$ cat config.mk
export PLATFORM = asap7
export DESIGN_NAME = pipe_stage_reg_flat
export DESIGN_NICKNAME = d
export VERILOG_FILES = /design/src/rtl/pipe_stage_reg_if.sv /design/src/rtl/pipe_stage_reg.sv /design/src/flat_wrapper.sv
export SDC_FILE = /design/constraint.sdc
export NUM_CORES = 1
export LEC_CHECK = 0
export BUFFER_PORTS_ARGS = -buffer_cell BUFx3_ASAP7_75t_R
export CAP_MARGIN = 5
export CORE_UTILIZATION = 52
export CORNER = BC
export CTS_CLUSTER_SIZE = 8
export DETAILED_ROUTE_END_ITERATION = 12
export PLACE_DENSITY = 0.85
export REMOVE_ABC_BUFFERS = 1
export SLEW_MARGIN = 20
export SYNTH_ARGS = -nofsm -noshare
export SYNTH_HDL_FRONTEND = slang
export SYNTH_SLANG_ARGS = --single-unit
$ cat constraint.sdc
# times in ps, capacitances in fF
create_clock -name clk -period 220 [get_ports clk]
set_input_delay 66 -clock clk [delete_from_list [all_inputs] [get_ports clk]]
set_output_delay 66 -clock clk [all_outputs]
set_load 2 [all_outputs]
$ cat src/rtl/pipe_stage_reg_if.sv
// Handshake bundle between two pipeline stages plus flush and occupancy sideband.
// slave = the stage register's view, master = the surrounding pipeline's view.
interface pipe_stage_reg_if #(
    parameter int DATA_W = 134
);
    logic              in_valid;
    logic              in_ready;
    logic [DATA_W-1:0] in_data;
    logic              flush;
    logic              out_valid;
    logic              out_ready;
    logic [DATA_W-1:0] out_data;
    logic [1:0]        occupancy;

    modport slave (
        input  in_valid, in_data, flush, out_ready,
        output in_ready, out_valid, out_data, occupancy
    );

    modport master (
        output in_valid, in_data, flush, out_ready,
        input  in_ready, out_valid, out_data, occupancy
    );
endinterface

$ cat src/rtl/pipe_stage_reg.sv
// Generic pipeline stage register: opaque payload, valid/ready handshake, flush inserts a bubble.
// Latency: 1 cycle from accept to out_valid; 1 payload/cycle with out_ready held high.
// Backpressure: SKID=1 holds up to 2 entries with a registered in_ready; SKID=0 holds 1 with in_ready combinational.
module pipe_stage_reg #(
    parameter int                DATA_W = 134,
    parameter logic [DATA_W-1:0] BUBBLE = '0,
    parameter bit                SKID   = 1'b1
) (
    input  logic            clk,
    input  logic            rst,
    pipe_stage_reg_if.slave bus
);
    typedef enum logic [1:0] {
        EMPTY = 2'd0,
        ONE   = 2'd1,
        TWO   = 2'd2
    } state_t;

    state_t            state_q, state_nxt;
    logic [DATA_W-1:0] main_q, main_nxt;
    logic [DATA_W-1:0] skid_q, skid_nxt;
    logic              rdy_q;
    logic              out_valid_int;
    logic              in_ready_int;
    logic              acc;
    logic              con;

    assign out_valid_int = (state_q != EMPTY);
    // SKID=0 lets a consume free the slot in the same cycle, so ready follows out_ready directly.
    assign in_ready_int  = SKID ? rdy_q : (!out_valid_int || bus.out_ready);
    assign acc           = bus.in_valid && in_ready_int;
    assign con           = out_valid_int && bus.out_ready;

    always_comb begin
        state_nxt = state_q;
        main_nxt  = main_q;
        skid_nxt  = skid_q;
        if (bus.flush) begin
            state_nxt = EMPTY;
        end else begin
            case (state_q)
                EMPTY: begin
                    if (acc) begin
                        state_nxt = ONE;
                        main_nxt  = bus.in_data;
                    end
                end
                ONE: begin
                    if (acc && con) begin
                        main_nxt = bus.in_data;
                    end else if (acc && SKID) begin
                        state_nxt = TWO;
                        skid_nxt  = bus.in_data;
                    end else if (con) begin
                        state_nxt = EMPTY;
                    end
                end
                TWO: begin
                    if (con) begin
                        state_nxt = ONE;
                        main_nxt  = skid_q;
                    end
                end
                default: state_nxt = EMPTY;
            endcase
        end
    end

    always_ff @(posedge clk) begin
        if (rst) begin
            state_q <= EMPTY;
            main_q  <= BUBBLE;
            skid_q  <= BUBBLE;
            rdy_q   <= 1'b1;
        end else begin
            state_q <= state_nxt;
            main_q  <= main_nxt;
            skid_q  <= skid_nxt;
            rdy_q   <= (state_nxt != TWO);
        end
    end

    assign bus.in_ready  = in_ready_int;
    assign bus.out_valid = out_valid_int;
    assign bus.out_data  = out_valid_int ? main_q : BUBBLE;
    assign bus.occupancy = state_q;
endmodule
$ cat src/flat_wrapper.sv
// flat-port wrapper written by rule: the top's interface ports become plain ports
module pipe_stage_reg_flat 
#(
    parameter int                DATA_W = 134,
    parameter logic [DATA_W-1:0] BUBBLE = '0,
    parameter bit                SKID   = 1'b1
)
  (clk, rst, bus_in_valid, bus_in_data, bus_flush, bus_out_ready, bus_in_ready, bus_out_valid, bus_out_data, bus_occupancy);
  pipe_stage_reg_if #(.DATA_W(DATA_W)) bus_i ();
  input  logic clk;
  input  logic rst;
  input wire logic [$bits(bus_i.in_valid)-1:0] bus_in_valid;
  input wire logic [$bits(bus_i.in_data)-1:0] bus_in_data;
  input wire logic [$bits(bus_i.flush)-1:0] bus_flush;
  input wire logic [$bits(bus_i.out_ready)-1:0] bus_out_ready;
  output wire logic [$bits(bus_i.in_ready)-1:0] bus_in_ready;
  output wire logic [$bits(bus_i.out_valid)-1:0] bus_out_valid;
  output wire logic [$bits(bus_i.out_data)-1:0] bus_out_data;
  output wire logic [$bits(bus_i.occupancy)-1:0] bus_occupancy;
  assign bus_i.in_valid = bus_in_valid;
  assign bus_i.in_data = bus_in_data;
  assign bus_i.flush = bus_flush;
  assign bus_i.out_ready = bus_out_ready;
  assign bus_in_ready = bus_i.in_ready;
  assign bus_out_valid = bus_i.out_valid;
  assign bus_out_data = bus_i.out_data;
  assign bus_occupancy = bus_i.occupancy;
  pipe_stage_reg #(.DATA_W(DATA_W), .BUBBLE(BUBBLE), .SKID(SKID)) u_core (.clk(clk), .rst(rst), .bus(bus_i));
endmodule
# Word-level counts from Yosys, hierarchy flattened
# Index checks and enable logic that the tools add are counted.
[word_totals]
register_bits = 271
wordCells = 32
[classes]
n_eq_ne = 6
mux = 12
bitwise_logic = 2
reduce_logical = 8
[ops]
columns = ["cell", "n"]
rows = [
  ["two-way mux 134 bit", 4],
  ["one-hot mux 134 bit (3 select lines)", 1],
  ["two-way mux 2 bit", 6],
  ["inequality test 2 x 1 -> 1 bit, second input constant", 3],
  ["one-hot mux 2 bit (3 select lines)", 1],
  ["AND reduction 5 bit", 1],
  ["AND reduction 4 bit", 1],
  ["logical AND 1 bit", 3],
  ["nonzero test 3 bit", 1],
  ["== test 2 x 1 -> 1 bit, second input constant", 1],
  ["== test 2 bit, second input constant", 1],
  ["zero test 2 bit", 1],
  ["inequality test 2 bit, second input constant", 1],
  ["inverter 1 bit", 2],
  ["nonzero test 2 bit", 1],
]

# Longest topological paths before layout
# Gate-level depths: netlist of the first run.
[logic_depth]
ltp_word = 8
mapped_depth = 8
mapped_depth_nobuf = 4

# Least setup slack after synthesis of the first run
# No wires, ideal clock.
[synth_timing]
path_kind = "input to register"
from = "input port bus_out_ready"
to = "register u_core.skid_q[100]"
setup_time_ps = 15.2
arrival_ps = 207.2
slack_ps = -2.4
stages = 7
n_path_buf = 3
cell_sequence = "OR2x2 -> OR5x1 -> BUFx2 -> BUFx3 -> BUFx2 -> NAND2x1 -> OA211x2"
[synth_via]
elab_chain_len = 4
[synth_rtl]
columns = ["element", "line_no", "source"]
rows = [
  ["start: declaration", "flat_wrapper.sv:15", "input wire logic [$bits(bus_i.out_ready)-1:0] bus_out_ready;"],
  ["logical AND 1 bit", "pipe_stage_reg.sv:32", "assign con = out_valid_int && bus.out_ready;"],
  ["logical AND 1 bit", "pipe_stage_reg.sv:49", "if (acc && con) begin"],
  ["inverter 1 bit (no source line)", "-", ""],
  ["AND reduction 4 bit (no source line)", "-", ""],
  ["end signal: assignment", "pipe_stage_reg.sv:78", "skid_q <= skid_nxt;"],
  ["end: declaration", "pipe_stage_reg.sv:21", "logic [DATA_W-1:0] skid_q, skid_nxt;"],
]
# No other way between the ends.
# A chain may end at the register's enable or synchronous reset.

# Final worst setup path of the first run
[layout_timing]
from = "register u_core.state_q[0], in the netlist u_core.bus.occupancy[0]"
to = "output port bus_out_data[50]"
[layout_via]
elab_chain_len = 2
[layout_rtl]
columns = ["element", "line_no", "source"]
rows = [
  ["start: declaration", "pipe_stage_reg.sv:19", "state_t state_q, state_nxt;"],
  ["start signal: assignment", "pipe_stage_reg.sv:76", "state_q <= state_nxt;"],
  ["nonzero test 2 bit", "pipe_stage_reg.sv:28", "assign out_valid_int = (state_q != EMPTY);"],
  ["two-way mux 134 bit", "pipe_stage_reg.sv:85", "assign bus.out_data = out_valid_int ? main_q : BUBBLE;"],
  ["end: declaration", "flat_wrapper.sv:18", "output wire logic [$bits(bus_i.out_data)-1:0] bus_out_data;"],
]
# No other way between the ends.

==> results of run 1 <==
## per-layer routing
metal | part of all wire (%) | up-vias | wire length, µm
M4 | 12 | 230 | 607
M7 | 0 | - | 0
M6 | 0 | 0 | 0
M5 | 3.9 | 0 | 198
M2 | 36 | 8621 | 1830
M3 | 48 | 1214 | 2430
M1 | - | 6241 | -
## layout make-up
cell class | instances | area (µm²)
Clock buffer | 48 | 7.32
Multi-Input combinational cell | 954 | 110
Timing Repair Buffer | 418 | 45.3
Inverter | 276 | 12.2
Fill cell | 1771 | 145
Tap cell | 148 | 4.32
Sequential cell | 271 | 79.1
## kinds of logic (layout without fill, tap and decap cells)
family | count (synthesis) | count (layout)
and+or+nand+nor | 547 | 547
buffers and inverters | 453 | 742
DFF | 271 | 271
AOI/OAI and AO/OA | 407 | 407
## stage by stage
stage | total power, mW | hold WS (ps) | TNS (ps) | instance area, µm² | std cells
after detailed placement | 2.57 | 49.1 | -2758 | 243 | 2037
after floorplan | 2.42 | 48.1 | -303217 | 200 | 1501
after global placement | 2.57 | 49.3 | -2215 | 243 | 2037
after CTS | 4.04 | 9.42 | -8770 | 253 | 2096
final | 4.07 | 13.8 | -12624 | 258 | 2115
after global routing | 4.16 | 7.03 | -15371 | 258 | 2115
## state kept, by name, summed over array words and instances, names as in the netlist
name and flops:
u_core.main_q 134, u_core.skid_q 134, u_core.bus.occupancy 2, u_core.bus.in_ready 1
## power groups by stage
stage | clock, mW | sequential [mW] | combinational (mW)
floorplan | 0 | 2.03 | 0.382
global placement | 0 | 2.03 | 0.540
detailed placement | 0 | 2.03 | 0.546
global route | 1.56 | 1.98 | 0.627
finish | 1.49 | 1.97 | 0.606
CTS | 1.49 | 1.98 | 0.568
## what timing repair did
item / 4_1_cts / 5_1_grt
setup endpoints to repair: 138 / 298
gates cloned: 4 / 7
setup buffers: 7 / 13
gates resized for setup: 44 / 53
pin swaps: 3 / 56
## worst paths after layout
kind,start,to,cells after the start
max,u_core.bus.occupancy[0]$_SDFF_PP0_,bus_out_data[50],5
max reg2reg,u_core.bus.occupancy[0]$_SDFF_PP0_,u_core.main_q[83]$_SDFFE_PP0P_,11
min,rst,u_core.bus.occupancy[1]$_SDFF_PP0_,3
min reg2reg,u_core.main_q[101]$_SDFFE_PP0P_,u_core.main_q[101]$_SDFFE_PP0P_,3
## cells in the final DEF, fill, tap and decap left out, types with 9 or more instances in the layout
cell type / netlist / layout
INVx1: 275 / 273
AND4x1: 134 / 134
AND3x1: 135 / 135
AND2x2: 134 / 125
BUFx3: 5 / 321
AND2x4: 0 / 9
BUFx12f: 0 / 25
DFFHQNx1: 271 / 270
BUFx8: 0 / 36
NAND2x1: 136 / 134
BUFx6f: 7 / 68
AO21x1: 134 / 134
AO31x2: 134 / 134
OA211x2: 136 / 136
## cells in the mapped netlist, drive strengths merged (134+ instances only)
| cell | count | area share, % |
|---|---|---|
| AND2 | 134 | 5.5 |
| AND3 | 135 | 5.5 |
| AND4 | 134 | 6.4 |
| AO21 | 134 | 5.5 |
| AO31 | 134 | 15 |
| BUF | 177 | 6.3 |
| DFFHQN | 271 | 37 |
| INV | 276 | 5.7 |
| NAND2 | 137 | 5.6 |
| OA211 | 136 | 7.4 |
## worst max-delay path, stage by stage (launching register included)
cell,delay (ps)
DFFHQNx3,52
NAND2x2,17
BUFx6f,20
BUFx12f,16
AND2x2,19
BUFx3,13
==> run metrics, run 1 <==
outcome=finished with violations; failing checks=negative setup slack; antenna violation net count after detailed routing=0; die width=approximately 22 µm; Rows=74; sequential-to-total area share from yosys stat=37.0%; largest fanout on the critical path=17; worst slew pin tran=160 ps; ys flop type=DFFHQNx1; main combinational cell family by area after synthesis=compound AO/OA/AOI/OAI gates; CORE AREA=approximately 400 µm²; slew margin rel.=49.9%; routed len/inst=2.39 µm; share of layout cells above drive strength 1=between 40 and 50%; Clock Tree Buf Depth=3; final setup margin=-61.9 ps; CTS Buf Count=39; Worst Setup Path Type=register to output port; cells after synthesis=approximately 1.7k; # diodes=0; reg-to-reg slack, setup=-37 ps; cell area after synthesis=around 210 µm²; H-tree Lvls=2; RSZ-0062 raised after global routing=yes; vias per cell=~7.7; GR Overflow Total=0; DIE AREA=between 400 and 500 µm²; first-pass GRT wire length=7770 µm; 1st-pass router iterations=4; Area Overhead vs Synth=20.8%; CTS Sinks=271; NetSw=0.983 mW; vias in the first global route=between 15k and 20k; Arrival @ worst endpoint=approximately 220 ps; post-DP HPWL=3410 µm; routed wire length=a little over 5000 µm; pre-CTS setup slack=-16.6 ps; GR Util M3=about a quarter; max_cap viols=0; Setup crit end kind=output port; Final period util=128%; combinational power share=between 10% and 20%; hold crit path type=input port to register; max-slew violations=0; syn avg cell area=~0.13 µm²; quantity of hold-fixing buffers added after cts=0; Static Leakage=177 nW; Post-Route Utilization=between 60% and 70%; Internal=roughly 3 mW; RD Place Congestion=around 0.56; clk slew on worst S/H paths=between 10 and 15 ps; num ports=approximately 280; Nets=about 2.1k; Skew-Pair Late Insertion Delay=just over 70 ps; Worst Path Required=between 150 and 200 ps; root buf cell=BUFx4; final hold viol count=0; synthesized-area fraction occupied by adder cells=0%; PD cells=approximately 16000 mW/mm²; Critical Path Start Type=register; GR Layer Usage M4=around 3.2%; Clk pwr share=~37%; post-synthesis compound-gate area fraction=27.7%; unique cell type count in the Yosys netlist=21; sw frac=24.1%; M2 global-route usage=a little over a quarter; Top Usage Layer GRT=M2; Initial Util=approximately 53%; gr usage total=between 10% and 20%; Worst VDD drop=between 5000 and 6000 µV; asr flop ratio synth=0%; Setup-failing EPs final=395; XOR/XNOR Fraction of Synth Area=0%; Yosys warning count=1; f_max=between 3000 and 4000 MHz; CTS tree=done; Final Critical Period=~280 ps; residual DRC count=0; vias after detailed routing=16.3k; simple-gate portion of the synthesized area=between 20% and 30%; Reg power frac=48.5%; Clock Skew=between 4 and 5 ps; Die Ht=~22 µm; PortBufs=276; Iter 0 DRT Violations=between 200 and 300; pin count of the biggest net entering global routing=65; post-synthesis register bit count=between 200 and 300
(Power assumes the default switching activity.)
==> run 2, diff against run 1 <==
--- a/config.mk
+++ b/config.mk
@@ -7,11 +7,12 @@
 export LEC_CHECK = 0
 export BUFFER_PORTS_ARGS = -buffer_cell BUFx3_ASAP7_75t_R
 export CAP_MARGIN = 5
-export CORE_UTILIZATION = 52
+export CORE_UTILIZATION = 53
 export CORNER = BC
+export CTS_BUF_LIST = BUFx4_ASAP7_75t_R
 export CTS_CLUSTER_SIZE = 8
 export DETAILED_ROUTE_END_ITERATION = 12
-export PLACE_DENSITY = 0.85
+export PLACE_DENSITY = 0.86
 export REMOVE_ABC_BUFFERS = 1
 export SLEW_MARGIN = 20
 export SYNTH_ARGS = -nofsm -noshare
==> run 2 against run 1 <==
  * The run still ends with negative setup slack unresolved
  * First-iteration DRC count is 0.71% lower
  * Fmax is 2.2% lower
  * Clock skew is 0.39 ps higher
  * Clock power is 5% lower
  * Total power is 3.4% lower
  * Sequential power hardly changed
  * Combinational power is 9.7% lower
  * Wire length is 5.5% lower
  * Hold slack worse by 2.1 ps
  * Non-clock buffer count is 37 lower
  * Register-to-register slack better by 21 ps
  * Largest power group unchanged
==> run metrics, run 2 (same netlist as run 1, synthesis figures left out) <==
outcome=finished with violations; failing checks=negative setup slack; Iter 0 DRT Violations=approximately 280; Nets=around 2.1k; worst slew pin tran=approximately 210 ps; post-DP HPWL=about 3300 µm; combinational power share=13.9%; RR Endpoint=u_core.main_q[117]$_SDFFE_PP0P_; most frequent cells in the layout=BUFx3, INVx1, DFFHQNx1; Setup crit end kind=output port; die width=~22 µm; CTS Sinks=approximately 270; gr usage total=a little under an eighth; Clk pwr share=a little over a third; WL M4=about 570 µm; routed wire length=roughly 4800 µm; Worst VDD drop=~5500 µV; slew margin rel.=33.3%; 1st-pass router iterations=4; final setup margin=-68.1 ps; PortBufs=about 280; Worst Path Required=154 ps; Layout fillers=roughly 1.9k; CTS tree=done; commonest non-fill, non-tap cell in the layout=BUFx3; Reg power frac=50.0%; Worst Setup Path Type=register to output port; Skew-Pair Late Insertion Delay=~73 ps; Clock Skew=5.05 ps; Clock Tree Buf Depth=3; RD Place Congestion=between 0.5 and 0.6; pin count of the biggest net entering global routing=74; share of layout cells above drive strength 1=approximately 45%; Setup-failing EPs final=about 310; final hold viol count=0; Setup TNS=-9575 ps; # diodes=0; DIE AREA=between 400 and 500 µm²; max-slew violations=0; f_max=approximately 3500 MHz; NetSw=between 0.9 and 1 mW; pre-CTS setup slack=-20.9 ps; vias after detailed routing=16.0k; M2 wire length=1700 µm; clk slew on worst S/H paths=~15 ps; routed len/inst=2.27 µm; hold path endpoint=u_core.skid_q[37]$_SDFFE_PP0P_; Fin Hold WS=~12 ps; GR Overflow Total=0; Hold Path Stages=2; largest fanout on the critical path=15; Internal=approximately 2.9 mW; vias in the first global route=between 15k and 20k; vias per cell=around 7.6; H-tree Lvls=2; antenna violation net count after detailed routing=0; CORE AREA=between 400 and 500 µm²; Die Ht=between 20 and 25 µm; root buf cell=BUFx4; residual DRC count=0; Critical Path Start Type=register; PD cells=between 15000 and 20000 mW/mm²; Final period util=131%; num ports=around 280; hold path start=bus_in_data[37]; Power Total=between 3 and 4 mW; Initial Util=53.4%; first-pass GRT wire length=roughly 7500 µm; RSZ-0062 raised after global routing=yes; reg2reg start=u_core.bus.occupancy[0]$_SDFF_PP0_; max_cap viols=0; hold crit path type=input port to register; Final Critical Period=between 200 and 300 ps; CTS Buf Count=47; sw frac=25.1%; Area Overhead vs Synth=17.1%; Arrival @ worst endpoint=222 ps; depth of the most critical reg-to-reg path=6; reg-to-reg slack, setup=-16 ps; Post-Route Utilization=62.5%; Rows=74; M3 wire length=~2300 µm; Static Leakage=between 150 and 200 nW
[run 2: cell count changes in the layout (fill, tap and decap cells not counted), sizes merged]
cell and change:
INV +7, BUF -17
[run 2: area by class of cell]
class / instances / area, µm² / share of cell area [%]
inverter: 276 / 12.2 / 4.86
clock buffer: 68 / 6.94 / 2.77
multi-input combinational: 954 / 109 / 43.7
timing repair buffer: 381 / 38.0 / 15.2
clock inverter: 7 / 0.408 / 0.163
tap: 148 / 4.32 / 1.72
sequential: 271 / 79.1 / 31.6
[run 2: layer usage]
layer	track usage (%)	vias to the layer above	part of all wire, %
M7	0	-	0
M6	0	0	0
M5	3.44	0	4.1
M4	3.19	219	12
M2	26.5	8466	36
M1	-	6202	-
M3	23.8	1125	48
[run 2: per-stage QoR]
step           cells  cell area (µm²)
2_1_floorplan   1501              200
3_3_place_gp    2025              241
3_5_place_dp    2025              241
4_1_cts         2103              250
5_1_grt         2105              250
6_report        2105              250
[run 2: worst max path at each step]
stage | startpoint | to | slack, ps | cells past startpoint
floorplan | rst | u_core.bus.occupancy[0]$_SDFF_PP0_ | -848 | 2
global placement | bus_out_ready | u_core.skid_q[63]$_SDFFE_PP0P_ | -18 | 7
detailed placement | bus_out_ready | u_core.skid_q[1]$_SDFFE_PP0P_ | -21 | 7
CTS | u_core.bus.occupancy[0]$_SDFF_PP0_ | bus_out_data[20] | -67 | 5
global route | u_core.bus.occupancy[0]$_SDFF_PP0_ | bus_out_data[28] | -77 | 5
finish | u_core.bus.occupancy[0]$_SDFF_PP0_ | bus_out_data[105] | -68 | 5
[run 2: power by group through the flow]
stage | Combinational [mW] | Sequential (mW) | Clock [mW]
finish | 0.547 | 1.97 | 1.42
global route | 0.568 | 1.97 | 1.49
CTS | 0.544 | 1.97 | 1.43
floorplan | 0.382 | 2.03 | 0
global placement | 0.531 | 2.03 | 0
detailed placement | 0.538 | 2.03 | 0
[run 2: worst max-delay path, cell delays in order, from the launching register on]
cell and delay, ps:
DFFHQNx3 53, NAND2x2 17, BUFx3 23, BUFx6f 19, AND2x2 18, BUFx3 14
[run 2: repair_timing]
| item | in CTS | in global routing |
|---|---|---|
| setup buffers | 3 | 1 |
| pin swaps | 0 | 11 |
| setup endpoints to repair | 137 | 376 |
| resized for setup | 11 | 12 |
| hold buffers | 0 | 0 |
| endpoints found under the hold margin | 0 | 0 |
| gates cloned | 0 | 2 |
==> run 3, diff against run 2 <==
--- a/config.mk
+++ b/config.mk
@@ -5,13 +5,13 @@
 export SDC_FILE = /design/constraint.sdc
 export NUM_CORES = 1
 export LEC_CHECK = 0
-export BUFFER_PORTS_ARGS = -buffer_cell BUFx3_ASAP7_75t_R
 export CAP_MARGIN = 5
-export CORE_UTILIZATION = 53
+export CORE_UTILIZATION = 59
 export CORNER = BC
 export CTS_BUF_LIST = BUFx4_ASAP7_75t_R
 export CTS_CLUSTER_SIZE = 8
 export DETAILED_ROUTE_END_ITERATION = 12
+export DONT_BUFFER_PORTS = 1
 export PLACE_DENSITY = 0.86
 export REMOVE_ABC_BUFFERS = 1
 export SLEW_MARGIN = 20
==> constraint.sdc (replaced) <==
# times in ps, capacitances in fF
create_clock -name clk -period 220 [get_ports clk]
set_input_delay 11 -clock clk [delete_from_list [all_inputs] [get_ports clk]]
set_output_delay 11 -clock clk [all_outputs]
set_load 2 [all_outputs]
==> run 3 against run 2 <==
  * The flow still finishes with violations (negative setup slack)
  * Via count grew 26%
  * Clock power is essentially flat
  * Critical path depth is the same
  * Clock skew grew 0.90 ps
  * Die area fell by 9.3%
  * Wire length up 49%
  * Core utilization rose by 17 points
  * Global-route usage increased by 2.7 points
  * Hold slack got worse by 7.5 ps
  * Cell count grew 22%
  * First-iteration DRC count is 94% higher
  * Combinational power increased by 49%
  * Critical path type unchanged
  * Highest routed layer is now M7
==> run metrics, run 3 (same netlist as run 1, synthesis figures left out) <==
outcome=finished with violations; failing checks=negative setup slack; RSZ-0062 raised after global routing=yes; root buf cell=BUFx4; routed len/inst=approximately 2.8 µm; worst slew pin tran=around 180 ps; post-DP HPWL=approximately 3000 µm; residual DRC count=0; fin area=between 200 and 300 µm²; Setup-failing EPs final=180; CTS Buf Count=45; Clock Skew=about 5.9 ps; pre-CTS setup slack=about 10 ps; max-slew violations=0; CTS Sinks=between 200 and 300; Placed Instance Area=about 210 µm²; largest fanout on the critical path=12; vias in the first global route=about 16k; most frequent cells in the layout=BUFx2, INVx1, DFFHQNx1; PortBufs=0; RD Place Congestion=around 0.56; Die Ht=21.0 µm; slowest stage delay, CP=around 53 ps; M3 wire length=between 3000 and 4000 µm; vias after detailed routing=20.1k; Area Overhead vs Synth=33.9%; hold crit path type=input port to register; antenna violation net count after detailed routing=0; Critical Path Start Type=register; Post-Route Utilization=79.9%; Iter 0 DRT Violations=~540; placed instance count=about 1.7k; GR Overflow Total=0; 1st-pass router iterations=4; pin count of the biggest net entering global routing=between 100 and 150; vias per cell=7.84; final hold viol count=0; Worst Setup Path Type=register to output port; H-tree Lvls=2; Crit-path slowest cell=DFFHQNx3; num ports=277; Skew-Pair Late Insertion Delay=76 ps; Worst Path Required=about 210 ps; DIE AREA=between 400 and 500 µm²; routed wire length=~7100 µm; CORE AREA=between 300 and 400 µm²; gr usage total=between 10 and 15%; most frequent cell on the critical path=BUFx12f; final setup margin=-15.8 ps; Bufs and invs on worst path=3; die width=21.0 µm; slew margin rel.=a little under half; max_cap viols=0; CTS tree=done; Static Leakage=roughly 180 nW; Setup crit end kind=output port; M2 wire length=~2000 µm; critical path's top delay family=buffers and inverters; Power Total=~4.2 mW; Initial Util=between 50% and 60%; Final period util=107%; Clock Tree Buf Depth=3; WL M4=around 1000 µm; f_max=about 4200 MHz; commonest non-fill, non-tap cell in the layout=BUFx2; Arrival @ worst endpoint=about 220 ps; clk slew on worst S/H paths=~15 ps; critical path cell sequence=BUFx12f -> NAND2x2 -> BUFx6f -> BUFx12f -> AND2x4; Rows=70; PD cells=approximately 15000 mW/mm²; # diodes=0; first-pass GRT wire length=roughly 8200 µm; Final Critical Period=between 200 and 250 ps; Layout Cells excl Fill=approximately 2.6k; Nets=2543; Worst VDD drop=around 7000 µV; share of layout cells above drive strength 1=55.4%
-- run 3: cell count changes in the layout (fill, tap and decap cells not counted), sizes merged --
cell,change
BUF,+470
-- run 3: final timing paths --
path                                                    startpoint                              to  slack [ps]  cells after the start
worst min register to register      u_core.main_q[68]$_SDFFE_PP0P_  u_core.main_q[68]$_SDFFE_PP0P_          52                      3
worst max register to register  u_core.bus.occupancy[0]$_SDFF_PP0_  u_core.main_q[23]$_SDFFE_PP0P_         -10                      5
worst max-delay path            u_core.bus.occupancy[0]$_SDFF_PP0_                 bus_out_data[7]         -16                      5
worst min-delay path                               bus_in_data[38]  u_core.main_q[38]$_SDFFE_PP0P_           4                      6
-- run 3: layout make-up --
type                       count  area (µm²)
fill                        1064        72.0
multi-input combinational    954         114
clock inverter                 7       0.408
sequential                   271        79.1
timing repair buffer         856        70.1
tap                          140        4.08
inverter                     276        12.1
clock buffer                  63        6.43
-- run 3: worst min-delay path: stages --
cell	delay (ps)
BUFx2	10
BUFx2	12
BUFx2	12
BUFx2	14
AO21x1	16
AO31x2	15
-- run 3: timing repair --
item | in CTS | in global routing
gates resized for setup | 76 | 67
hold buffers | 359 | 401
setup buffers | 6 | 8
pin swaps | 38 | 60
gates cloned | 5 | 8
setup endpoints to repair | 135 | 289
endpoints found under the hold margin | 271 | 271
-- run 3: report_power, final --
| group | switching [mW] | internal (mW) |
|---|---|---|
| clock | 0.724 | 0.684 |
| combinational | 0.388 | 0.426 |
| sequential | 0.0279 | 1.94 |
| total | 1.14 | 3.05 |
-- run 3: routing by layer --
metal	vias to the layer above	share of wire (%)	GRT usage, %
M1	7145	-	-
M4	426	14	4.74
M6	2	0	0
M7	-	0.028	0
M5	2	5.8	4.20
M2	10400	28	31.1
M3	2159	52	29.9
-- run 3: per-stage QoR --
stage	setup TNS [ps]	hold WS [ps]
floorplan	-286636	17.2
global placement	0	18.7
detailed placement	0	19.1
CTS	-1174	-45.1
global route	-2484	0.197
finish	-1245	4.18
